[config.mk]
export PLATFORM = asap7
export DESIGN_NAME = async_fifo_read_stream
export DESIGN_NICKNAME = d
export VERILOG_FILES = /design/src/rtl/async_fifo_read_stream.sv
export SDC_FILE = /design/constraint.sdc
export NUM_CORES = 1
export LEC_CHECK = 0
export ABC_AREA = 0
export ABC_CLOCK_PERIOD_IN_PS = 1255
export BUFFER_PORTS_ARGS = -buffer_cell BUFx4_ASAP7_75t_R
export CAP_MARGIN = 20
export CELL_PAD_IN_SITES_DETAIL_PLACEMENT = 1
export CELL_PAD_IN_SITES_GLOBAL_PLACEMENT = 1
export CORE_MARGIN = 1.5
export CORE_UTILIZATION = 50
export CORNER = WC
export DETAILED_ROUTE_END_ITERATION = 8
export GPL_ROUTABILITY_DRIVEN = 1
export PLACE_DENSITY_LB_ADDON = 0.1
export SYNTH_ARGS = -nofsm -noshare
export SYNTH_HDL_FRONTEND = slang
export SYNTH_SLANG_ARGS = --single-unit
[constraint.sdc]
# times in ps, capacitances in fF
create_clock -name read_clk -period 1255 [get_ports read_clk]
set_input_delay 62.75 -clock read_clk [delete_from_list [all_inputs] [get_ports read_clk]]
set_output_delay 62.75 -clock read_clk [all_outputs]
set_load 0.5 [all_outputs]
[src/rtl/async_fifo_read_stream.sv]
// Read-domain consumer for async_fifo: drains the FIFO read port into a
// 3-entry prefetch buffer and re-presents the words as a valid/ready stream.
module async_fifo_read_stream #(
  parameter int BITS     = 32,
  parameter int CNT_BITS = 32
) (
  input  logic                read_clk,
  input  logic                read_rst_n,
  output logic                p_fifo_read_en,
  input  logic [BITS-1:0]     p_fifo_read_data,
  input  logic                p_fifo_read_empty,
  output logic                p_out_valid,
  output logic [BITS-1:0]     p_out_data,
  input  logic                p_out_ready,
  output logic [1:0]          p_level,
  output logic [CNT_BITS-1:0] p_out_count
);

  logic [BITS-1:0] buf_q [3];
  logic [1:0]      occ;
  logic [1:0]      rd_ptr;
  logic [1:0]      wr_ptr;
  logic            inflight;
  logic            live;
  logic            pop;
  logic [2:0]      pending;

  function automatic logic [1:0] inc3(input logic [1:0] p);
    return (p == 2'd2) ? 2'd0 : p + 2'd1;
  endfunction

  assign pending     = {1'b0, occ} + {2'b00, inflight};
  assign p_out_valid = (occ != 2'd0);
  assign pop         = p_out_valid && p_out_ready;
  assign p_out_data  = buf_q[rd_ptr];
  assign p_level     = occ;

  // live keeps read_en low through the reset window, so it never
  // depends on the FIFO's empty flag while both are still clearing
  assign p_fifo_read_en = live && !p_fifo_read_empty
                          && (pending < 3'd3);

  always_ff @(posedge read_clk or negedge read_rst_n) begin
    if (!read_rst_n) begin
      live        <= 1'b0;
      inflight    <= 1'b0;
      occ         <= 2'd0;
      rd_ptr      <= 2'd0;
      wr_ptr      <= 2'd0;
      p_out_count <= '0;
      for (int i = 0; i < 3; i++) buf_q[i] <= '0;
    end else begin
      live     <= 1'b1;
      inflight <= p_fifo_read_en;
      if (inflight) begin
        buf_q[wr_ptr] <= p_fifo_read_data;
        wr_ptr        <= inc3(wr_ptr);
      end
      if (pop) begin
        rd_ptr      <= inc3(rd_ptr);
        p_out_count <= p_out_count + 1'b1;
      end
      occ <= occ + {1'b0, inflight} - {1'b0, pop};
    end
  end

  // a capture into a full buffer with no pop would overflow occ
  always @(posedge read_clk) begin
    if (read_rst_n) assert (!(inflight && !pop && occ == 2'd3));
  end

endmodule
Word-level counts from Yosys, hierarchy flattened
Cells that the tools add are included.

Output and inout bits: 68. Word-level logic and storage cells: 37. Bits of input ports: 36. Register bits after elaboration: 136.

Add/subtract/negate cells: 6. Reduce and logical (&&, ||, !) cells: 6. Muxes and demuxes: 8. Equality and inequality tests: 2. Bitwise operators: 2. $lt $le $gt $ge: 4.

Operator list (number): 96-bit bitwise mux (1); 32-bit 2-to-1 mux (3); 32-bit binary-select mux with 2-bit select (1); 32-bit demux with 2-bit select (1); 32-bit by 1-bit adder with 32-bit output, second input constant (1); 3-bit greater-or-equal comparator, second input constant (2); 2-bit inverter with 3-bit output (2); 2-bit by 1-bit adder with 2-bit output, second input constant (2); 2-bit == test, second input constant (2); 1-bit logical AND (4); 2-bit 2-to-1 mux (2); 2-bit by 1-bit adder with 3-bit output (1); 3-bit by 1-bit less-than comparator with 1-bit output, second input constant (1); 3-bit by 2-bit less-than comparator with 1-bit output, second input constant (1); 2-bit by 1-bit adder with 2-bit output (1); 2-bit nonzero test (1); 2-bit by 1-bit subtractor with 2-bit output (1); 1-bit zero test (1).

Depth between registers and ports, before layout
Gate-level depths: netlist (run 1).

Depth in word-level cells: 6. Gate-level depth with buffers: 7. Gate-level depth less buffers: 5.

Least setup slack after synthesis (run 1)
Ideal clock, no wire load.

Path type: register to register. From: reg p_out_count[2]. To: reg p_out_count[21]. Required time: 1217.8 ps. Period minus slack after synthesis: 462.6 ps. Path slack: 792.4 ps. Path buffers: 1. Data arrival time: 425.4 ps. Library setup time: 37.2 ps. Stages on the path, launching flop included: 7. Cell sequence: DFFASRHQNx1 OR4x1 OR3x1 BUFx6f OR5x1 OR5x1 XNOR2x1.

Cells in the longest elaborated chain, start to end: 1.

RTL lines: start, declared (line 16) `output logic [CNT_BITS-1:0] p_out_count`; start signal, assigned (line 61) `p_out_count <= p_out_count + 1'b1;`; 32-bit by 1-bit adder with 32-bit output (line 61).

Every way passes these cells. A chain may end at the register's enable or synchronous reset.

Final worst setup path (run 1)
From: reg rd_ptr[0]. To: out p_out_data[0].

Cells in the longest elaborated chain, start to end: 4.

RTL lines: start, declared (line 21) `logic [1:0] rd_ptr;`; start signal, assigned (line 60) `rd_ptr <= inc3(rd_ptr);`; 2-bit inverter with 3-bit output (not written as such) (line 35) `assign p_out_data = buf_q[rd_ptr];`; 32-bit binary-select mux with 2-bit select (line 35); 32-bit 2-to-1 mux (not written as such) (2 in series) (line 35); end, declared (line 13) `output logic [BITS-1:0] p_out_data,`.

Every way passes these cells. The select of a mux whose other input is x is not followed.

==> impl_metrics.ini, run 1 <==
[finish]
n_antenna_cell = 0
nets = 975
finish.utilization_pct = 63.9
instances_no_fill = 1050
drive_gt1_share_pct = 29.4
nFillCells = 1438
syn2layout_area_growth_pct = 25.7

[floorplanning]
die_area_sq_um = 288
start_util_pct = 50.8
core_sq_um = 192
ioPinCount = 104
die_h_microns = 17.0
rows = 51
die_w_microns = 17.0

[route]
routedWlPerCell_microns = 2.05
m2_length_microns = 797
num_vias = 6852
dr.pass1.iters = 4
wl_m4_microns = 148
routed.top_layer = M5
viasPerCell = 6.53
drt_iter0_markers = 183
m3WireLength_microns = 1130
antenna_left = 0
wl_microns = 2150
drc = 0

[yosys]
ys_ff_latch = 136
synth_cell_type_count = 24
yosys-top-cells-area = DFFASRHQNx1 53%, AO21x1 12%, NOR2x1 6.0%
syn_inst = 674
syn_area_sq_um = 97.5
synth_area_per_cell_sq_um = 0.145
synth_top_area_cell = DFFASRHQNx1
yosysSeqAreaShare_pct = 52.9
yosys.area.top_type_share_pct = 52.9
yosysMostFrequentCell = DFFASRHQNx1
synth-async-reset-ratio_pct = 100
ys_top_cells_by_count = 136 x DFFASRHQNx1, 130 x AO21x1, 102 x INVx1
synth_warnings = 1
synthFlopType = DFFASRHQNx1

[timing]
max_freq_mhz = 1270
setup_tns_ps = 0
relSlewSlack_pct = 20.8
drv_slew = 0
setup_viol = 0
final.setup_skew_ps = 7.86
max_slew.worst_pin.slew_ps = 253
rsz0062_at_grt = no
timing.final.crit_share_pct = 62.8
setup_ws_ps = 466
fin_crit_ps = 789
finalHoldViolations = 0

[hold_path]
hold_class = in2reg
hp-start = p_fifo_read_empty

[placement]
place_inst = 986
routabilityCongestion = 0.538
place_ws_ps = 603
hpwl_microns = 1480
io_buffers = 103

[global_route]
grt_usage_pct = 9.25
grt_max_degree = 73
grt-ovfl-total = 0
grt_pass1_vias = 6900
grt_pass1_wl_microns = 3440

[clock_tree]
clk_latency_ps = 122
ctsResizeCount = 0
numCtsBuffers = 17
postCtsHoldBufs = 36
clk_pin_slew_ps = 21
cts_root_buffer = BUFx4
cts_setup_buffers = 0
cts.path.max_buffers = 2
clock-sinks = 136
cts_tree = built
htree_num_levels = 4

[worst_setup_path]
startpoint_type = flop
cp-end-kind = primary output
crit_arrival_ps = 726
path_class = reg2out
required_ps = 1192
crit_start = rd_ptr[0]$_DFFE_PN0P_
r2r_slack_ps = 708
timing.rr.start = p_out_count[2]$_DFFE_PN0P_
worstPathMaxFanout = 47

[power]
ir_drop_v = 0.00116
power_density_nw_per_um2 = 4060
p_leak_nw = 1140

[outcome]
status = complete, no violations

[job]
max_cap_violations = 0
## layer usage
metal	track usage [%]	vias up
M3	20.1	381
M4	2.37	81
M6	0	0
M7	0	-
M2	19.9	3839
M5	2.60	0
M1	-	2551
## state kept, by name (all words and copies together), names as in the netlist
register	flops
p_level	2
p_out_count	32
live	1
wr_ptr	2
inflight	1
rd_ptr	2
buf_q	96
## where the power goes
part           internal, mW  switching (mW)
logic                 0.126          0.0819
registers             0.156          0.0315
clock network        0.0649          0.0354
## worst max-delay path, stage by stage, from the launching register on
cell and delay, ps:
DFFASRHQNx1 189, BUFx3 142, AND2x2 143, AO32x1 65
BUFx4 37
## cells by family after synthesis
logic type / count (synthesis) / share of synthesized area [%]
compound gates: 171 / 16.5
flops: 136 / 52.9
xor+xnor: 30 / 5.04
buf+inv: 141 / 7.58
simple gates: 195 / 18.0
other cells: 1 / 0.0448
## final timing paths
kind                                                to  cells after the start
hold reg to reg                     inflight$_DFF_PN0_                      2
min in group asynchronous        buf_q[41]$_DFFE_PN0P_                      3
setup / recovery                         p_out_data[0]                      4
setup reg to reg           p_out_count[20]$_DFFE_PN0P_                      5
max in group asynchronous        buf_q[92]$_DFFE_PN0P_                      4
hold / removal                      inflight$_DFF_PN0_                      4
## cell usage in the layout, fill, tap and decap left out
cell / netlist / layout
AND2x2: 36 / 36
INVx3: 1 / 1
OR3x1: 24 / 24
BUFx3: 1 / 1
INVx1: 102 / 102
OA21x2: 5 / 5
AO21x1: 130 / 130
NOR2x1: 67 / 67
AND4x1: 2 / 2
NAND2x1: 35 / 35
TIEHIx1: 1 / 137
OAI21x1: 4 / 4
BUFx8: 0 / 3
XNOR2x1: 7 / 7
BUFx5: 0 / 2
AO32x1: 1 / 1
OR5x1: 6 / 6
OR2x2: 7 / 7
OR4x1: 14 / 14
BUFx4: 0 / 103
OA211x2: 31 / 31
XNOR2x2: 23 / 23
BUFx10: 0 / 21
AND3x1: 3 / 3
DFFASRHQNx1: 136 / 136
BUFx2: 36 / 46
NOR3x1: 1 / 1
## final cells by class
| cell class | instances | area, sq um | share of cell area [%] |
|---|---|---|---|
| Sequential cell | 136 | 51.6 | 42.1 |
| Multi-Input combinational cell | 396 | 38.5 | 31.4 |
| Timing Repair Buffer | 148 | 13.9 | 11.3 |
| Tie cell | 137 | 5.99 | 4.89 |
| Clock buffer | 28 | 5.13 | 4.19 |
| Inverter | 103 | 4.53 | 3.70 |
| Tap cell | 102 | 2.97 | 2.43 |
## metrics by stage
stage	area (sq um)	hold WS [ps]	power, mW
after global placement	115	90.3	0.391
final	123	5.58	0.497
after CTS	123	1.67	0.500
after detailed placement	115	101	0.397
after global routing	123	0.545	0.517
after floorplan	103	34.5	0.331
Note: power is estimated with default switching activity, not from simulation.
==> run 2, diff against run 1 <==
Settings changed: ABC_CLOCK_PERIOD_IN_PS 1255 to 663, CORE_UTILIZATION 50 to 42.
Clock period 1255 ps to 663 ps, I/O delays scaled along.
==> impl_metrics.ini, run 2 (same netlist as run 1, synthesis figures left out) <==
[finish]
nFillCells = 1629
nets = 1027
n_antenna_cell = 0
layout_common_cells = 137 x TIEHIx1, 136 x DFFASRHQNx1, 130 x AO21x1, 103 x BUFx4, 102 x INVx1
multi_input_area_sq_um = 38.5
top_regs = buf_q x96, p_out_count x32
final_common_cell = TIEHIx1
finish.utilization_pct = 56.3
design_area_sq_um = 127
largest-register = buf_q
seq_area_sq_um = 51.6
drive_gt1_share_pct = 33.4
largest_reg_flops = 96
instances_no_fill = 1114
syn2layout_area_growth_pct = 30.2

[clock_tree]
numCtsBuffers = 17
cts_tree = built
cts_root_buffer = BUFx4
htree_num_levels = 4
clk_pin_slew_ps = 22
clock-sinks = 136
cts.path.max_buffers = 2
clk_latency_ps = 124

[floorplanning]
die_area_sq_um = 333
start_util_pct = 43.3
core_sq_um = 225
ioPinCount = 104
rows = 55
die_h_microns = 18.2
die_w_microns = 18.2

[route]
routedWlPerCell_microns = 2.05
dr.pass1.iters = 4
viasPerCell = 6.36
drt_iter0_markers = 147
antenna_left = 0
wl_microns = 2280
num_vias = 7089
drc = 0

[placement]
dpl-instance-area_sq_um = 115
io_buffers = 103
hpwl_microns = 1440
routabilityCongestion = 0.525
place_ws_ps = 132
place_inst = 994

[global_route]
grt_max_degree = 71
grt_usage_pct = 8.35
grt_pass1_vias = 7157
grt_pass1_wl_microns = 3570
grt-ovfl-total = 0

[power]
ir_drop_v = 0.00218
switching_share_pct = 30.9
seqPwrFrac_pct = 37.4
clock_power_share_pct = 20.3
p_int_mw = 0.652
p_leak_nw = 1190
combPwrFrac_pct = 42.3
switching_power_mw = 0.292
power_density_nw_per_um2 = 7440
p_total_mw = 0.945

[timing]
max_slew.worst_pin.slew_ps = 243
final.setup_skew_ps = 8.98
max_freq_mhz = 1680
setup_viol = 0
finalHoldViolations = 0
fin_crit_ps = 593
timing.final.crit_share_pct = 89.5
setup_tns_ps = 0
rsz0062_at_grt = no
relSlewSlack_pct = 24.0
drv_slew = 0
setup_ws_ps = 69.5
timing.hold.ws_ps = 6.47

[worst_setup_path]
cp_slowest_cell = DFFASRHQNx1
crit_arrival_ps = 560
critPathTopFamily = flip-flops
slowest_delay_ps = 162
worstPathMaxFanout = 53
startpoint_type = flop
path_cells = BUFx6f > NAND2x1 > OA211x2 > AO21x1 > BUFx4
path_buf_inv = 2
path_class = reg2out
required_ps = 630
cp-end-kind = primary output

[outcome]
status = complete, no violations

[job]
max_cap_violations = 0

[hold_path]
hold_class = in2reg
==> run 2: repair_timing <==
item	4_1_cts	5_1_grt
hold buffers	72	16
setup buffers	0	0
endpoints found under the hold margin	166	19
==> run 2: layer usage <==
metal  GRT usage [%]  up-vias  wire length, microns  part of all wire (%)
M7                 0        -                     0                     0
M6                 0        0                     0                     0
M5              2.26        0                    62                   2.7
M4              2.28       69                   148                   6.5
M3              17.8      312                  1180                    52
M2              18.3     4046                   885                    39
M1                 -     2662                     -                     -
==> run 2: worst paths after layout <==
check | cells after the start | startpoint | endpoint | slack [ps]
setup / recovery | 5 | rd_ptr[0]$_DFFE_PN0P_ | p_out_data[14] | 70
hold / removal | 4 | p_fifo_read_data[23] | buf_q[55]$_DFFE_PN0P_ | 6
setup reg to reg | 5 | p_out_count[2]$_DFFE_PN0P_ | p_out_count[20]$_DFFE_PN0P_ | 123
hold reg to reg | 2 | buf_q[52]$_DFFE_PN0P_ | buf_q[52]$_DFFE_PN0P_ | 102
max in group asynchronous | 4 | read_rst_n | buf_q[30]$_DFFE_PN0P_ | 586
min in group asynchronous | 4 | read_rst_n | buf_q[9]$_DFFE_PN0P_ | 7
==> run 2: worst register-to-register path: stages (launching register included) <==
cell	delay, ps
DFFASRHQNx1	118
OR4x1	67
OR3x1	78
OR3x1	111
OR5x1	88
XNOR2x2	46
==> run 2: area by class of cell <==
type,instances,area share [%]
multi-input combinational,396,30.4
clock inverter,9,0.574
timing repair buffer,200,14.1
inverter,103,3.57
tie,137,4.72
sequential,136,40.6
clock buffer,23,3.55
tap,110,2.53
==> run 2: power groups by stage <==
stage / sequential [mW] / combinational [mW] / clock, mW
2_1_floorplan: 0.348 / 0.278 / 0
3_3_place_gp: 0.354 / 0.389 / 0
3_5_place_dp: 0.357 / 0.394 / 0
4_1_cts: 0.354 / 0.403 / 0.195
5_1_grt: 0.359 / 0.423 / 0.201
6_report: 0.354 / 0.400 / 0.192
==> run 3, diff against run 2 <==
Settings changed: ABC_CLOCK_PERIOD_IN_PS 663 to 730, CORE_UTILIZATION 42 to 50.
Clock period 663 ps to 730 ps, I/O delays scaled along.
==> impl_metrics.ini, run 3 (same netlist as run 1, synthesis figures left out) <==
[worst_setup_path]
required_ps = 694
path_buf_inv = 3
ff2ff_path_depth = 5
cp-end-kind = primary output
timing.rr.start = p_out_count[2]$_DFFE_PN0P_
cp_slowest_cell = BUFx3
r2r_slack_ps = 194
critPathTopFamily = buffers and inverters
worstPathMaxFanout = 42
crit_arrival_ps = 514
path_cells = BUFx3 > INVx1 > OR3x1 > OAI21x1 > BUFx4
path_class = reg2out
startpoint_type = flop
slowest_delay_ps = 105
rr_endpoint = p_out_count[20]$_DFFE_PN0P_

[timing]
finalHoldViolations = 0
setup_viol = 0
drv_slew = 0
max_slew.worst_pin.slew_ps = 259
timing.final.crit_share_pct = 75.4
max_freq_mhz = 1820
relSlewSlack_pct = 19.0
rsz0062_at_grt = no
final.setup_skew_ps = 8.24
setup_tns_ps = 0
fin_crit_ps = 550

[hold_path]
hold_class = in2reg
min_to = rd_ptr[1]$_DFFE_PN0P_
hold_path_depth = 4
hp-start = p_out_ready

[route]
m2_length_microns = 791
num_vias = 7116
antenna_left = 0
dr.pass1.iters = 4
routedWlPerCell_microns = 2.06
m3WireLength_microns = 1180
wl_m4_microns = 202
wl_microns = 2250
drc = 0
viasPerCell = 6.53
drt_iter0_markers = 153

[floorplanning]
core_sq_um = 192
die_h_microns = 17.0
rows = 51
ioPinCount = 104
start_util_pct = 50.8
die_w_microns = 17.0
die_area_sq_um = 288

[clock_tree]
htree_num_levels = 4
postCtsHoldBufs = 71
numCtsBuffers = 17
clk_latency_ps = 122
cts_tree = built
cts_root_buffer = BUFx4
clock-sinks = 136
clk_pin_slew_ps = 22
cts.path.max_buffers = 2
cts_setup_buffers = 0

[job]
max_cap_violations = 0

[finish]
final_common_cell = TIEHIx1
layout_common_cells = 137 x TIEHIx1, 136 x DFFASRHQNx1, 130 x AO21x1, 103 x BUFx4, 102 x INVx1
n_antenna_cell = 0
syn2layout_area_growth_pct = 28.5
instances_no_fill = 1089
largest_reg_flops = 96
top_regs = buf_q x96, p_out_count x32
drive_gt1_share_pct = 32.2
largest-register = buf_q
nets = 1011

[placement]
hpwl_microns = 1440
routabilityCongestion = 0.546
place_inst = 986
io_buffers = 103

[power]
power_density_nw_per_um2 = 6820
p_leak_nw = 1170
ir_drop_v = 0.00212

[global_route]
grt_max_degree = 75
grt_usage_pct = 9.56
grt_pass1_wl_microns = 3560
grt-ovfl-total = 0
grt_pass1_vias = 7155

[outcome]
status = complete, no violations
==> run 3: cell types whose count changed in the layout (fill, tap and decap cells not counted), sizes merged <==
cell and change:
BUF -17
==> run 3: report_power, final <==
group / internal (mW) / switching, mW / leakage [nW]
logic: 0.219 / 0.146 / 754
clock network: 0.101 / 0.0690 / 101
registers: 0.269 / 0.0505 / 317
total: 0.589 / 0.265 / 1170
==> run 3: layer usage <==
layer  vias to the layer above  global-route usage [%]  share of wire [%]
M1                        2626                       -                  -
M2                        3968                    20.4                 35
M3                         437                    20.9                 53
M4                          85                    2.60                9.0
M5                           0                    2.56                3.1
M6                           0                       0                  0
M7                           -                       0                  0
==> run 3: tightest hold or removal path, cell delays in order <==
cell	delay, ps
BUFx2	20
BUFx4	38
NAND2x1	23
AO21x1	33
==> run 3: cell type report <==
type	count	area, sq um
Clock buffer	22	4.36
Timing Repair Buffer	184	16.7
Tap cell	102	2.97
Clock inverter	9	0.744
Multi-Input combinational cell	396	38.5
Fill cell	1474	66.5
Sequential cell	136	51.6
Inverter	103	4.53
Tie cell	137	5.99
==> run 3: worst max-delay path by stage <==
stage	to	slack (ps)	depth (start not counted)	start
after floorplan	p_out_count[21]$_DFFE_PN0P_	267	6	p_out_count[2]$_DFFE_PN0P_
after detailed placement	p_out_count[20]$_DFFE_PN0P_	202	5	p_out_count[2]$_DFFE_PN0P_
after global placement	p_out_count[20]$_DFFE_PN0P_	210	5	p_out_count[2]$_DFFE_PN0P_
after global routing	p_out_data[31]	154	5	rd_ptr[0]$_DFFE_PN0P_
after CTS	p_out_data[0]	173	5	rd_ptr[0]$_DFFE_PN0P_
final	p_out_data[31]	180	5	rd_ptr[0]$_DFFE_PN0P_
==> run 3: per-stage QoR <==
stage	power, mW	worst slack [ps]	cell area [sq um]	hold slack, ps	util (%)
floorplan	0.569	267	103	8.25	-
global placement	0.673	210	115	76.3	59.9
detailed placement	0.682	202	115	79.2	59.9
CTS	0.858	173	125	2.66	65.3
global route	0.887	154	125	2.72	65.3
finish	0.855	180	125	6.96	65.3
